--- src/rtl/voice_sequencer.sv ---
// Frame sequencer: on each frame request, steps every enabled sine_reader once in index order,
// accumulates their samples, and emits one scaled, saturated 16-bit mix sample.
module voice_sequencer #(
    parameter int NUM_VOICES = 4,
    parameter int TIMEOUT    = 15,
    parameter int GAIN_SHIFT = 2
) (
    input  logic                     clk,
    input  logic                     reset,
    input  logic                     new_frame,
    input  logic                     load_steps,
    input  logic [20*NUM_VOICES-1:0] voice_step_in,
    input  logic [NUM_VOICES-1:0]    voice_enable_in,
    output logic [20*NUM_VOICES-1:0] step_size,
    output logic [NUM_VOICES-1:0]    generate_next,
    input  logic [NUM_VOICES-1:0]    sample_ready,
    input  logic [16*NUM_VOICES-1:0] sample,
    output logic [15:0]              mix_out,
    output logic                     mix_valid,
    output logic                     busy,
    output logic                     overrun,
    output logic                     timeout_err
);

    localparam int LOG_V = $clog2(NUM_VOICES);
    localparam int AW    = 16 + LOG_V;
    localparam int VW    = (NUM_VOICES > 1) ? LOG_V : 1;
    localparam int CW    = (TIMEOUT > 1) ? $clog2(TIMEOUT) : 1;

    localparam logic signed [AW-1:0] SAT_MAX = AW'(32767);
    localparam logic signed [AW-1:0] SAT_MIN = AW'(-32768);

    typedef enum logic [2:0] {S_IDLE, S_ISSUE, S_WAIT, S_SKIP, S_DONE} state_t;

    state_t                     state_q, state_d;
    logic [VW-1:0]              v_q, v_d;
    logic [CW-1:0]              wait_q, wait_d;
    logic signed [AW-1:0]       acc_q, acc_d;
    logic [20*NUM_VOICES-1:0]   shadow_step_q, shadow_step_d;
    logic [NUM_VOICES-1:0]      shadow_en_q, shadow_en_d;
    logic [20*NUM_VOICES-1:0]   act_step_q, act_step_d;
    logic [NUM_VOICES-1:0]      act_en_q, act_en_d;
    logic [15:0]                mix_q, mix_d;
    logic                       overrun_q, overrun_d;
    logic                       timeout_q, timeout_d;

    logic signed [15:0]         samp_arr [NUM_VOICES];
    logic signed [15:0]         samp_cur;
    logic signed [AW-1:0]       shifted;
    logic [15:0]                sat_val;
    logic                       last_voice;
    logic [VW-1:0]              v_next;
    logic                       next_en;
    logic                       adv;
    logic [NUM_VOICES-1:0]      frame_en;

    for (genvar g = 0; g < NUM_VOICES; g++) begin : g_unpack
        assign samp_arr[g] = sample[16*g +: 16];
    end

    assign samp_cur   = samp_arr[v_q];
    assign last_voice = (v_q == VW'(NUM_VOICES - 1));
    assign v_next     = v_q + VW'(1);
    assign next_en    = last_voice ? 1'b0 : act_en_q[v_next];

    always_comb begin
        shifted = acc_q >>> GAIN_SHIFT;
        if (shifted > SAT_MAX)
            sat_val = 16'h7FFF;
        else if (shifted < SAT_MIN)
            sat_val = 16'h8000;
        else
            sat_val = shifted[15:0];
    end

    always_ff @(posedge clk) begin
        if (reset) begin
            state_q       <= S_IDLE;
            v_q           <= '0;
            wait_q        <= '0;
            acc_q         <= '0;
            shadow_step_q <= '0;
            shadow_en_q   <= '0;
            act_step_q    <= '0;
            act_en_q      <= '0;
            mix_q         <= '0;
            overrun_q     <= 1'b0;
            timeout_q     <= 1'b0;
        end else begin
            state_q       <= state_d;
            v_q           <= v_d;
            wait_q        <= wait_d;
            acc_q         <= acc_d;
            shadow_step_q <= shadow_step_d;
            shadow_en_q   <= shadow_en_d;
            act_step_q    <= act_step_d;
            act_en_q      <= act_en_d;
            mix_q         <= mix_d;
            overrun_q     <= overrun_d;
            timeout_q     <= timeout_d;
        end
    end

    always_comb begin
        state_d       = state_q;
        v_d           = v_q;
        wait_d        = wait_q;
        acc_d         = acc_q;
        shadow_step_d = shadow_step_q;
        shadow_en_d   = shadow_en_q;
        act_step_d    = act_step_q;
        act_en_d      = act_en_q;
        mix_d         = mix_q;
        overrun_d     = overrun_q;
        timeout_d     = timeout_q;
        adv           = 1'b0;
        frame_en      = load_steps ? voice_enable_in : shadow_en_q;

        if (load_steps) begin
            shadow_step_d = voice_step_in;
            shadow_en_d   = voice_enable_in;
        end
        if (new_frame && (state_q != S_IDLE))
            overrun_d = 1'b1;

        case (state_q)
            S_IDLE: begin
                if (new_frame) begin
                    // a load in the same cycle as the frame request takes effect immediately
                    act_step_d = load_steps ? voice_step_in : shadow_step_q;
                    act_en_d   = frame_en;
                    acc_d      = '0;
                    v_d        = '0;
                    state_d    = frame_en[0] ? S_ISSUE : S_SKIP;
                end
            end
            S_ISSUE: begin
                wait_d  = '0;
                state_d = S_WAIT;
            end
            S_WAIT: begin
                if (sample_ready[v_q]) begin
                    acc_d = acc_q + AW'(samp_cur);
                    adv   = 1'b1;
                end else if (wait_q == CW'(TIMEOUT - 1)) begin
                    timeout_d = 1'b1;
                    adv       = 1'b1;
                end else begin
                    wait_d = wait_q + CW'(1);
                end
            end
            S_SKIP: adv = 1'b1;
            S_DONE: begin
                mix_d   = sat_val;
                state_d = S_IDLE;
            end
            default: state_d = S_IDLE;
        endcase

        if (adv) begin
            if (last_voice) begin
                state_d = S_DONE;
            end else begin
                v_d     = v_next;
                state_d = next_en ? S_ISSUE : S_SKIP;
            end
        end
    end

    always_comb begin
        generate_next = '0;
        if (state_q == S_ISSUE)
            generate_next[v_q] = 1'b1;
        mix_valid   = (state_q == S_DONE);
        mix_out     = (state_q == S_DONE) ? sat_val : mix_q;
        busy        = (state_q != S_IDLE);
        step_size   = act_step_q;
        overrun     = overrun_q;
        timeout_err = timeout_q;
    end

endmodule

--- config.mk ---
export PLATFORM = asap7
export DESIGN_NAME = voice_sequencer
export DESIGN_NICKNAME = d
export VERILOG_FILES = /design/src/rtl/voice_sequencer.sv
export SDC_FILE = /design/constraint.sdc
export NUM_CORES = 1
export LEC_CHECK = 0
export BUFFER_PORTS_ARGS = -buffer_cell BUFx2_ASAP7_75t_R
export CORE_MARGIN = 2
export CORE_UTILIZATION = 55
export CORNER = BC
export CTS_CLUSTER_DIAMETER = 8
export DETAILED_ROUTE_END_ITERATION = 12
export GPL_ROUTABILITY_DRIVEN = 0
export PLACE_DENSITY = 0.92
export RECOVER_POWER = 25
export SYNTH_ARGS = -nofsm -noshare
export SYNTH_HDL_FRONTEND = slang
export SYNTH_SLANG_ARGS = --single-unit
--- constraint.sdc ---
# times in ps, capacitances in fF
create_clock -name clk -period 750 [get_ports clk]
set_input_delay 75 -clock clk [delete_from_list [all_inputs] [get_ports clk]]
set_output_delay 75 -clock clk [all_outputs]
set_load 1 [all_outputs]
# After elaboration in Yosys (flattened, before gate mapping)
# Cells that the tools add are included.
# op_classes
add_sub_neg	3
mul	0
div_mod_pow	0
magnitude_cmp	6
eq_ne	12
shift	0
n_mux	35
n_bitwise	2
reduce_logical	12
# op_table
op	count
16-bit two-way mux	5
80-bit two-way mux	1
18-bit two-way mux	2
18-bit one-hot mux with 2 select lines	1
16-bit binary-select mux with 2-bit select	1
18-bit by 16-bit adder with 18-bit output	1
16-bit > comparator (second input constant)	1
16-bit < comparator (second input constant)	1
4-bit two-way mux	4
2-bit two-way mux	6
3-bit two-way mux	3
3-bit one-hot mux with 3 select lines	1
3-bit AND reduction	3
2-bit != test (second input constant)	4
4-bit one-hot mux with 2 select lines	1
3-bit by 2-bit == test with 1-bit output (second input constant)	2
2-bit by 3-bit < comparator with 1-bit output (second input constant)	2
1-bit two-way mux	6
4-bit by 1-bit adder with 4-bit output (second input constant)	1
1-bit binary-select mux with 2-bit select	2
4-bit == test (second input constant)	1
2-bit AND reduction	2
2-bit nonzero test	2
3-bit by 1-bit == test with 1-bit output (second input constant)	1
15 further kinds	16
# word_totals
ff_bits	213
latch_bits	0
ramBits	0
rom_bits	0
input_bits	156
output_inout_bits	104
wordCells	81
n_memories	0

# Logic depth before layout (Yosys ltp)
# Gate-level depths: netlist of the first run.
# depth
word_depth	7
mapped_depth	15
mapped_depth_nobuf	13

# Least setup slack after synthesis of the first run
# No wires, ideal clock.
# synth_path
kind	input to register
from	in sample[0]
to	reg acc_q[12]
setup_time_ps	15.0
t_arrival_ps	335.1
required_ps	735.0
setup_slack_ps	399.9
stages	14
n_path_buf	1
cell_sequence	NAND2x1 > OA211x2 > OR3x1 > BUFx2 > FAx1 > INVx1 > OA31x2 > OA31x2 > OA31x2 > OA21x2 > OA211x2 > XNOR2x2 > AND4x1 > OR3x1
# synth_between
elab_chain_len	6
# synth_lines
item	line_no	text
start, declared	17	input logic [16*NUM_VOICES-1:0] sample,
16-bit binary-select mux with 2-bit select	61	assign samp_cur = samp_arr[v_q];
16-bit two-way mux (implied by the code) (2 in a row)	61	
18-bit by 16-bit adder with 18-bit output	143	acc_d = acc_q + AW'(samp_cur);
18-bit two-way mux	142	if (sample_ready[v_q]) begin
18-bit one-hot mux with 2 select lines	126	case (state_q)
end signal, assigned	81	acc_q <= '0;
end signal, assigned	93	acc_q <= acc_d;
end, declared	38	logic signed [AW-1:0] acc_q, acc_d;
# No other way between the ends. The select of a mux whose other input is x is not followed.
# A chain may end at the register's enable or synchronous reset.

# Worst setup path in the final report of the first run
# layout_path
from	reg v_q[1]
to	reg acc_q[12]
# layout_between
elab_chain_len	7
elab_cells_between_ends	11
cone_classes	1 x add/sub; 1 x eq/ne; 7 x mux; 1 x bitwise; 1 x reduce/logical
# layout_lines
item	line_no	text
start, declared	36	logic [VW-1:0] v_q, v_d;
start signal, assigned	91	v_q <= v_d;
2-bit NOT with 3-bit output (implied by the code)	61	
16-bit binary-select mux with 2-bit select	61	
16-bit two-way mux (implied by the code) (2 in a row)	61	
18-bit by 16-bit adder with 18-bit output	143	
18-bit two-way mux	142	
18-bit one-hot mux with 2 select lines	126	
# Parallel ways exist; a longest one is shown, timed or not. The select of a mux whose other input is x is not followed.

==> run summary, run 1 <==
In the routed layout, each cell is associated on average with a via count of 7.12. After synthesis, the cell types taking the most area are DFFHQNx1_ASAP7_75t_R 39%, AOI211x1_ASAP7_75t_R 9.2%, OA21x2_ASAP7_75t_R 7.9%. Maximum fanout along the worst path: 24. The checks that failed: max-capacitance violations, max-slew violations. The biggest area contributor in the post-synthesis netlist is DFFHQNx1_ASAP7_75t_R. The most used flip-flop cell after synthesis is DFFHQNx1_ASAP7_75t_R. Row generation in the floorplan step produced 62 rows.

TritonCTS created 25 clock buffers. The area fraction of the dominant cell type after synthesis is 0.387. The worst register-to-register path ends at acc_q[12]. TritonCTS built the clock tree. By instance count, the cell type seen most on the critical path is OA31x2_ASAP7_75t_R. For the number of warnings printed during yosys synthesis, the log shows 1. The endpoint class of the critical path is a flip-flop. The final non-filler cell total was 1590.

The tools report the beginning of the worst hold path as voice_enable_in[3]. The tools report the post-synthesis instance total as 1244. The worst setup slack for register-to-register paths came out at 295 ps.

After clock tree synthesis, the clock-pin slew on the worst setup and hold paths is 13 ps. The critical path is of the reg -> reg type. STA puts the critical path data required time at 814 ps.

The tools report the startpoint class of the critical path as a flip-flop. The layout has 1325 filler cells. Among all stages on the critical path, the largest delay is contributed by DFFHQNx1_ASAP7_75t_R. The number of nets handed over by synthesis was 1401. The fraction of registers with async set/reset is 0.

Clock tree synthesis found a total of 212 sinks. Setup repair after global routing left no endpoint under its margin. Layout-stage area growth over the synthesis result: 14.3%. The root buffer cell chosen for the clock tree is BUFx4_ASAP7_75t_R.

The routed design has 3.51 mm of wire. Shortest clock period the worst path allows after layout: 455 ps. After synthesis, the netlist uses 35 different library cells.

Number of levels the H-tree was split into: 1. The tools report the sum of M4 wire segment lengths after detailed routing as 531 µm. For the via count of the first global-routing pass, the log shows 10700. After detailed routing, the M3 layer carries 1.53 mm of wire. The startpoint identified for the worst register-to-register timing path is v_q[1]. Based on the critical path, the design can be clocked at up to 2200 MHz. The placeable core region is 284 µm².

The first global-routing pass estimated 5.41 mm of wire. The die width was 21.0 µm. For the number of cells upsized or downsized after cts, the log shows 0. The path class of the tightest hold or removal check is in -> reg. Max-cap violations in this run came to 2. Leaving out fill and tap cells, the most frequent cells in the layout are 271 x BUFx2_ASAP7_75t_R, 211 x DFFHQNx1_ASAP7_75t_R, 142 x INVx1_ASAP7_75t_R.

The die is 21.0 µm tall. The final layout contains 1606 nets. The maximum number of pins on one net before global-route repair came out at 125. The signal on the critical path passes through INVx1, OA211x2, OR3x1, FAx1, INVx1, OA31x2, OA31x2, OA31x2, OA21x2, OA211x2, XNOR2x2, AND4x1, OR3x1.

Number of cells after detailed placement: 1546. Final period utilization: 0.607. The worst slew slack as a fraction of its limit was -0.940.

The run gives 4.58 ps as the maximum clock skew at final layout. At the worst endpoint, the arrival time is 519 ps. Along the worst hold path, the cell count comes to 4.

Each instance of the synthesized netlist takes up on average 0.128 µm². 0 antenna diodes ended up in the layout. Power spread over the standard cell area amounts to 7860 nW/µm². The flop and latch count out of synthesis came out at 212.

The logs give 0 for the final count of negative-setup-slack endpoints and 0.562 for the initial standard-cell utilization of the core. The pre-antenna-repair detailed-routing pass consisted of 4 iterations. The worst hold margin came out at 27.4 ps. After detailed routing, the average wire length per cell comes to 2.20 µm. The run gives 0.0926 as the overall global routing resource usage.

The count of nets left with antenna violations once routing finished came out at 0. The leading cell type in the layout, fill and taps excluded is BUFx2_ASAP7_75t_R. The die covers 442 µm². For the worst-skew pair, the clock arrives at the later sink with an insertion delay of 72 ps.

During placement, the flow inserted port buffers numbering 259. The post-CTS setup-driven buffer insertion count is 0, and the cell depth of the worst flop-to-flop path is 13. For the maximum VDD drop, the log shows 3.01 mV. Detailed routing inserted a total of 11300 vias.

The accumulated negative setup slack was 0 ps; the pre-CTS worst setup slack was 297 ps. The share of post-route cells with drive strength above 1 was 0.452; the count of pins over their slew limit was 229. Once routing completed, OpenROAD measured the worst setup slack at 295 ps. At the pin with the least slew margin, the transition time is 621 ps. The placed instances occupy a cell area of 176 µm². The run gives 182 µm² as the final non-filler cell area. Worst hold endpoint: shadow_en_q[3]. The number of buffers added to fix hold violations after cts came out at 0. On the worst path, the slowest cell contributes a delay of 86 ps.

The detailed router finished its first iteration with 219 violations. The most critical setup path has its startpoint at v_q[1]. After detailed routing, the wire length on M2 is 1.16 mm. After detailed routing, the number of remaining DRC violations is 0. The logs give 260 for the count of pins on the block boundary and 112 nW for the static power due to leakage. The logs give 0.387 for the fraction of the yosys area taken by sequential cells and 3 for the maximum clock path buffer count. Summed over all layers, the global routing overflow is 0. The run gives 0 as the final-report hold violation count. The run gives 160 µm² as the synthesized area. The detailed placer's ending HPWL was 2.55 mm. The flow ran to the end, but the final reports show violations.
-- worst max-delay path by stage --
stage,end,slack [ps],cells past startpoint
after floorplan,acc_q[12],400,14
after global placement,acc_q[12],303,13
after global routing,acc_q[12],281,13
after CTS,acc_q[12],300,13
final,acc_q[12],295,13
after detailed placement,acc_q[12],297,13
-- state kept, by name, summed over array words and instances, names as in the netlist --
register and flops:
shadow_step_q 80, state_q 3, acc_q 18, wait_q 4
timeout_err 1, shadow_en_q 4, mix_q 16, overrun 1
v_q 2, step_size 80, act_en_q 3
-- power by group --
part,switching [mW],total (mW),internal [mW]
registers,0.0470,0.567,0.520
clock network,0.152,0.360,0.208
logic,0.241,0.506,0.264
total,0.441,1.43,0.992
-- cells by family after synthesis --
family / synth area share
flops: 0.387
fa+ha+maj: 0.00704
xor+xnor: 0.0191
buf+inv: 0.0805
simple gates: 0.258
compound gates: 0.248
-- per-stage QoR --
step	utilization	power, mW
after floorplan	-	0.980
after global placement	0.621	1.07
after detailed placement	0.621	1.08
after CTS	0.643	1.43
after global routing	0.642	1.48
final	0.642	1.43
-- worst max-delay path: cells and delay by family (launching register included) --
family / cells / cell delay (ps)
AO/OA/AOI/OAI: 6 / 160
flip-flops: 1 / 86
buffers and inverters: 2 / 79
AND/OR/NAND/NOR: 3 / 66
adder cells (fa/ha/maj): 1 / 26
XOR/XNOR: 1 / 23
-- layer usage --
metal,global-route usage,vias to the layer above,part of all wire
M1,-,4494,-
M7,0,-,0
M2,0.188,5885,0.33
M3,0.172,732,0.44
M6,0,2,0
M4,0.0546,201,0.15
M5,0.0419,4,0.081
-- cell type report --
type,count,area (µm²),area share
multi-input cells,803,84.9,0.466
flip-flops and latches,212,61.8,0.339
repair buffers,264,19.3,0.106
clock buffers,43,6.28,0.0345
inverters,143,6.27,0.0344
well taps,124,3.62,0.0198
clock inverters,1,0.0729,0.000400
-- cell usage after synthesis, types with 5 or more instances --
library cell            n
XNOR2x2_ASAP7_75t_R    14
OA21x2_ASAP7_75t_R    123
NAND2x1_ASAP7_75t_R   124
MAJx2_ASAP7_75t_R       7
INVx1_ASAP7_75t_R     142
OR4x1_ASAP7_75t_R      10
AND3x1_ASAP7_75t_R     14
BUFx2_ASAP7_75t_R      81
AOI21x1_ASAP7_75t_R    24
XOR2x2_ASAP7_75t_R      5
NOR2x1_ASAP7_75t_R    105
AO21x1_ASAP7_75t_R     24
OR3x1_ASAP7_75t_R      43
AND2x2_ASAP7_75t_R    128
DFFHQNx1_ASAP7_75t_R  212
AOI211x1_ASAP7_75t_R   84
OA211x2_ASAP7_75t_R    43
OR2x2_ASAP7_75t_R      23
AND4x1_ASAP7_75t_R      6
Note: power is estimated with default switching activity, not from simulation.
==> run 2, diff against run 1 <==
--- a/config.mk
+++ b/config.mk
@@ -7,12 +7,12 @@
 export LEC_CHECK = 0
 export BUFFER_PORTS_ARGS = -buffer_cell BUFx2_ASAP7_75t_R
 export CORE_MARGIN = 2
-export CORE_UTILIZATION = 55
+export CORE_UTILIZATION = 51
 export CORNER = BC
 export CTS_CLUSTER_DIAMETER = 8
 export DETAILED_ROUTE_END_ITERATION = 12
 export GPL_ROUTABILITY_DRIVEN = 0
-export PLACE_DENSITY = 0.92
+export PLACE_DENSITY = 0.9
 export RECOVER_POWER = 25
 export SYNTH_ARGS = -nofsm -noshare
 export SYNTH_HDL_FRONTEND = slang
==> constraint.sdc (replaced) <==
# times in ps, capacitances in fF
create_clock -name clk -period 410 [get_ports clk]
set_input_delay 41 -clock clk [delete_from_list [all_inputs] [get_ports clk]]
set_output_delay 41 -clock clk [all_outputs]
set_load 1 [all_outputs]
==> run summary, run 2 (synthesis gave the netlist of run 1 again) <==
Clock tree synthesis selected as its root buffer the cell BUFx4_ASAP7_75t_R. The worst-skew pair later-pin latency is 73 ps (+2 ps). The final count of negative-setup-slack endpoints was 0 (unchanged); the overall global routing resource usage was 0.0932 (+0.000612).

The logs give 0.826 mW (+87%) for the switching power of the nets and 1 (-1) for the max-capacitance violation count. The tools report the maximum number of pins on one net before global-route repair as 103 (-18%). The flow ran to the end, but the final reports show violations. Among cell families on the critical path, the largest total delay comes from buffers and inverters.

The tools report the detailed placer's ending HPWL as 2.63 mm (+3.2%). For the static power due to leakage, the log shows 117 nW (+4.5%). The total wire length was 3.80 mm (+8.5%); the number of levels the H-tree was split into was 1 (unchanged). The wire length per cell works out to 2.25 µm (+2.0%). The net count reported at finish was 1702 (+6.0%).

The number of vias per cell works out to 7.09 (-0.40%). The slew at the pin closest to its max-slew limit was 419 ps (-201 ps); the power share of the combinational group was 0.369 (+0.016). From synthesis to final layout, the design area changed by 19.0%. The count of pins over their slew limit was 143 (-38%). For the number of cells after detailed placement, the log shows 1559 (+0.84%). The run gives 44.7 ps (-250 ps) as the final setup slack of the worst path. The buffering stage count on the worst path with inverters included came out at 3 (+1). The maximum VDD drop was 3.68 mV (+22%); the accumulated negative setup slack was 0 ps (unchanged). Traced cell by cell, the critical path runs through BUFx2, BUFx2, BUFx2, OR4x1, AOI21x1, OR4x1.

The number of fill cells was 1365 (+3.0%). The die boundary height works out to 21.7 µm (+3.1%). The top cell types in the final layout, fill and taps aside, are 363 x BUFx2_ASAP7_75t_R, 211 x DFFHQNx1_ASAP7_75t_R, 142 x INVx1_ASAP7_75t_R. For the number of buffers added to fix hold violations after cts, the log shows 86 (+86). The clock sink count was 212 (unchanged). The startpoint-to-endpoint class of the critical path is in -> reg. The run gives 3 (unchanged) as the maximum clock path buffer count.

The tools report the total vias in the final route as 12000 (+5.9%). The area enclosed by the die boundary came out at 470 µm² (+6.3%). The clock-pin transition on the worst setup and hold timing paths was 12 ps (about the same).

The final core utilization was 0.624 (-0.0183). The run gives 1691 (+6.4%) as the final non-filler cell total. The tools report the endpoint class of the critical path as a flip-flop. Setup repair after global routing left no endpoint under its margin. The logs give -0.311 (+0.629) for the worst slew slack as a fraction of its limit and 0 (unchanged) for the number of antenna-violating nets in the routed design.

The run gives 5.01 ps (+0.424 ps) as the maximum clock skew at final layout. The internal power summed over all cells was 1.79 mW (+81%); the number of buffers added on ports was 259 (unchanged). The die width works out to 21.7 µm (+3.1%). The count of pins on the block boundary is 260 (unchanged), and the count of standard-cell rows is 64 (+3.2%). The largest individual stage delay along the critical path comes from the cell BUFx2_ASAP7_75t_R.

Final-report hold violation count: 0 (unchanged). The power density over cell area was 13800 nW/µm² (+76%). Counting stages on the worst path, the most repeated cell is BUFx2_ASAP7_75t_R. The run gives 289 (+32%) as the number of DRC violations after detailed-routing iteration 0. The share of post-route cells with drive strength above 1 was 0.486 (+0.0340); the pre-CTS worst setup slack was 50.1 ps (-247 ps). The checks that failed: max-capacitance violations, max-slew violations. The post-detailed-placement cell area is 178 µm² (+0.78%). The maximum fanout along the worst path came out at 102 (+330%).

For the share of total power in the clock network, the log shows 0.242 (-0.009). The run gives 0.388 (-0.008) as the share of total power in sequential cells. The initial standard-cell utilization of the core was 0.524 (-0.0376); the switching share of total power was 0.315 (+0.00781).

The run gives 25 (unchanged) as the CTS buffer count. Worst path required time: 471 ps (-342 ps). The leading cell type in the layout, fill and taps excluded was BUFx2_ASAP7_75t_R. The tightest min-delay check is of the in -> reg type. The logs give 0 (unchanged) for the post-CTS setup-driven buffer insertion count and 3.83 ps (-23.6 ps) for the worst hold margin. Wire length of the first global-routing pass: 5.88 mm (+8.7%).

The startpoint class of the critical path was an input port. The number of diodes added for antenna fixing was 0 (unchanged); the shortest clock period the worst path allows after layout was 365 ps. The data arrival time of the critical path came out at 427 ps (-92 ps). The number of cells upsized or downsized after cts was 0 (unchanged); the DRC violation count after routing was 0 (unchanged). The timing-limited maximum frequency was 2740 MHz; the remaining global-route overflow was 0 (unchanged).

The run gives 2.62 mW (+83%) as the total chip power. The final non-filler cell area was 190 µm² (+4.1%). The final period utilization was 0.891; the via count of the first global-routing pass was 11200 (+4.4%). TritonCTS built the clock tree. For the placeable core region, the log shows 304 µm² (+7.2%).

The tools report the count of TritonRoute iterations in the first routing pass as 4 (unchanged). The largest stage delay on the critical path was 152 ps (+66 ps).
==> run 2: cell count changes in the layout (fill, tap and decap cells not counted), sizes merged <==
cell and change:
BUF +96, INV +1
==> run 2: power by group through the flow <==
stage                     Combinational, mW  Sequential [mW]  Clock, mW
final                                 0.968             1.02      0.634
after global routing                   1.01             1.02      0.666
after CTS                             0.957             1.02      0.639
after detailed placement              0.934             1.04          0
after global placement                0.925             1.04          0
after floorplan                       0.768             1.02          0
==> run 2: area by class of cell <==
type	count	area (µm²)	share of cell area
well taps	128	3.73	0.0197
multi-input cells	803	84.9	0.448
clock buffers	43	5.88	0.0310
flip-flops and latches	212	61.8	0.326
inverters	143	6.27	0.0330
repair buffers	360	26.9	0.142
clock inverters	2	0.219	0.00115
==> run 2: per-layer routing <==
layer | vias to the layer above | global-route usage | wire length [µm]
M1 | 4687 | - | -
M2 | 6307 | 0.191 | 1270
M3 | 791 | 0.188 | 1820
M4 | 204 | 0.0430 | 485
M5 | 0 | 0.0325 | 227
M6 | 0 | 0 | 0
M7 | - | 0 | 0
==> run 2: final timing paths <==
kind / endpoint / startpoint / slack, ps / cells after the start
worst max-delay path: acc_q[17] / reset / 45 / 6
worst min register to register: act_en_q[3] / act_en_q[3] / 40 / 1
worst max register to register: acc_q[12] / v_q[1] / 50 / 13
worst min-delay path: shadow_step_q[24] / voice_step_in[24] / 4 / 5
==> run 2: tightest hold or removal path, stage by stage <==
cell,delay [ps]
BUFx2_ASAP7_75t_R,10
BUFx2_ASAP7_75t_R,12
NAND2x1_ASAP7_75t_R,6
OA21x2_ASAP7_75t_R,14
NOR2x1_ASAP7_75t_R,6
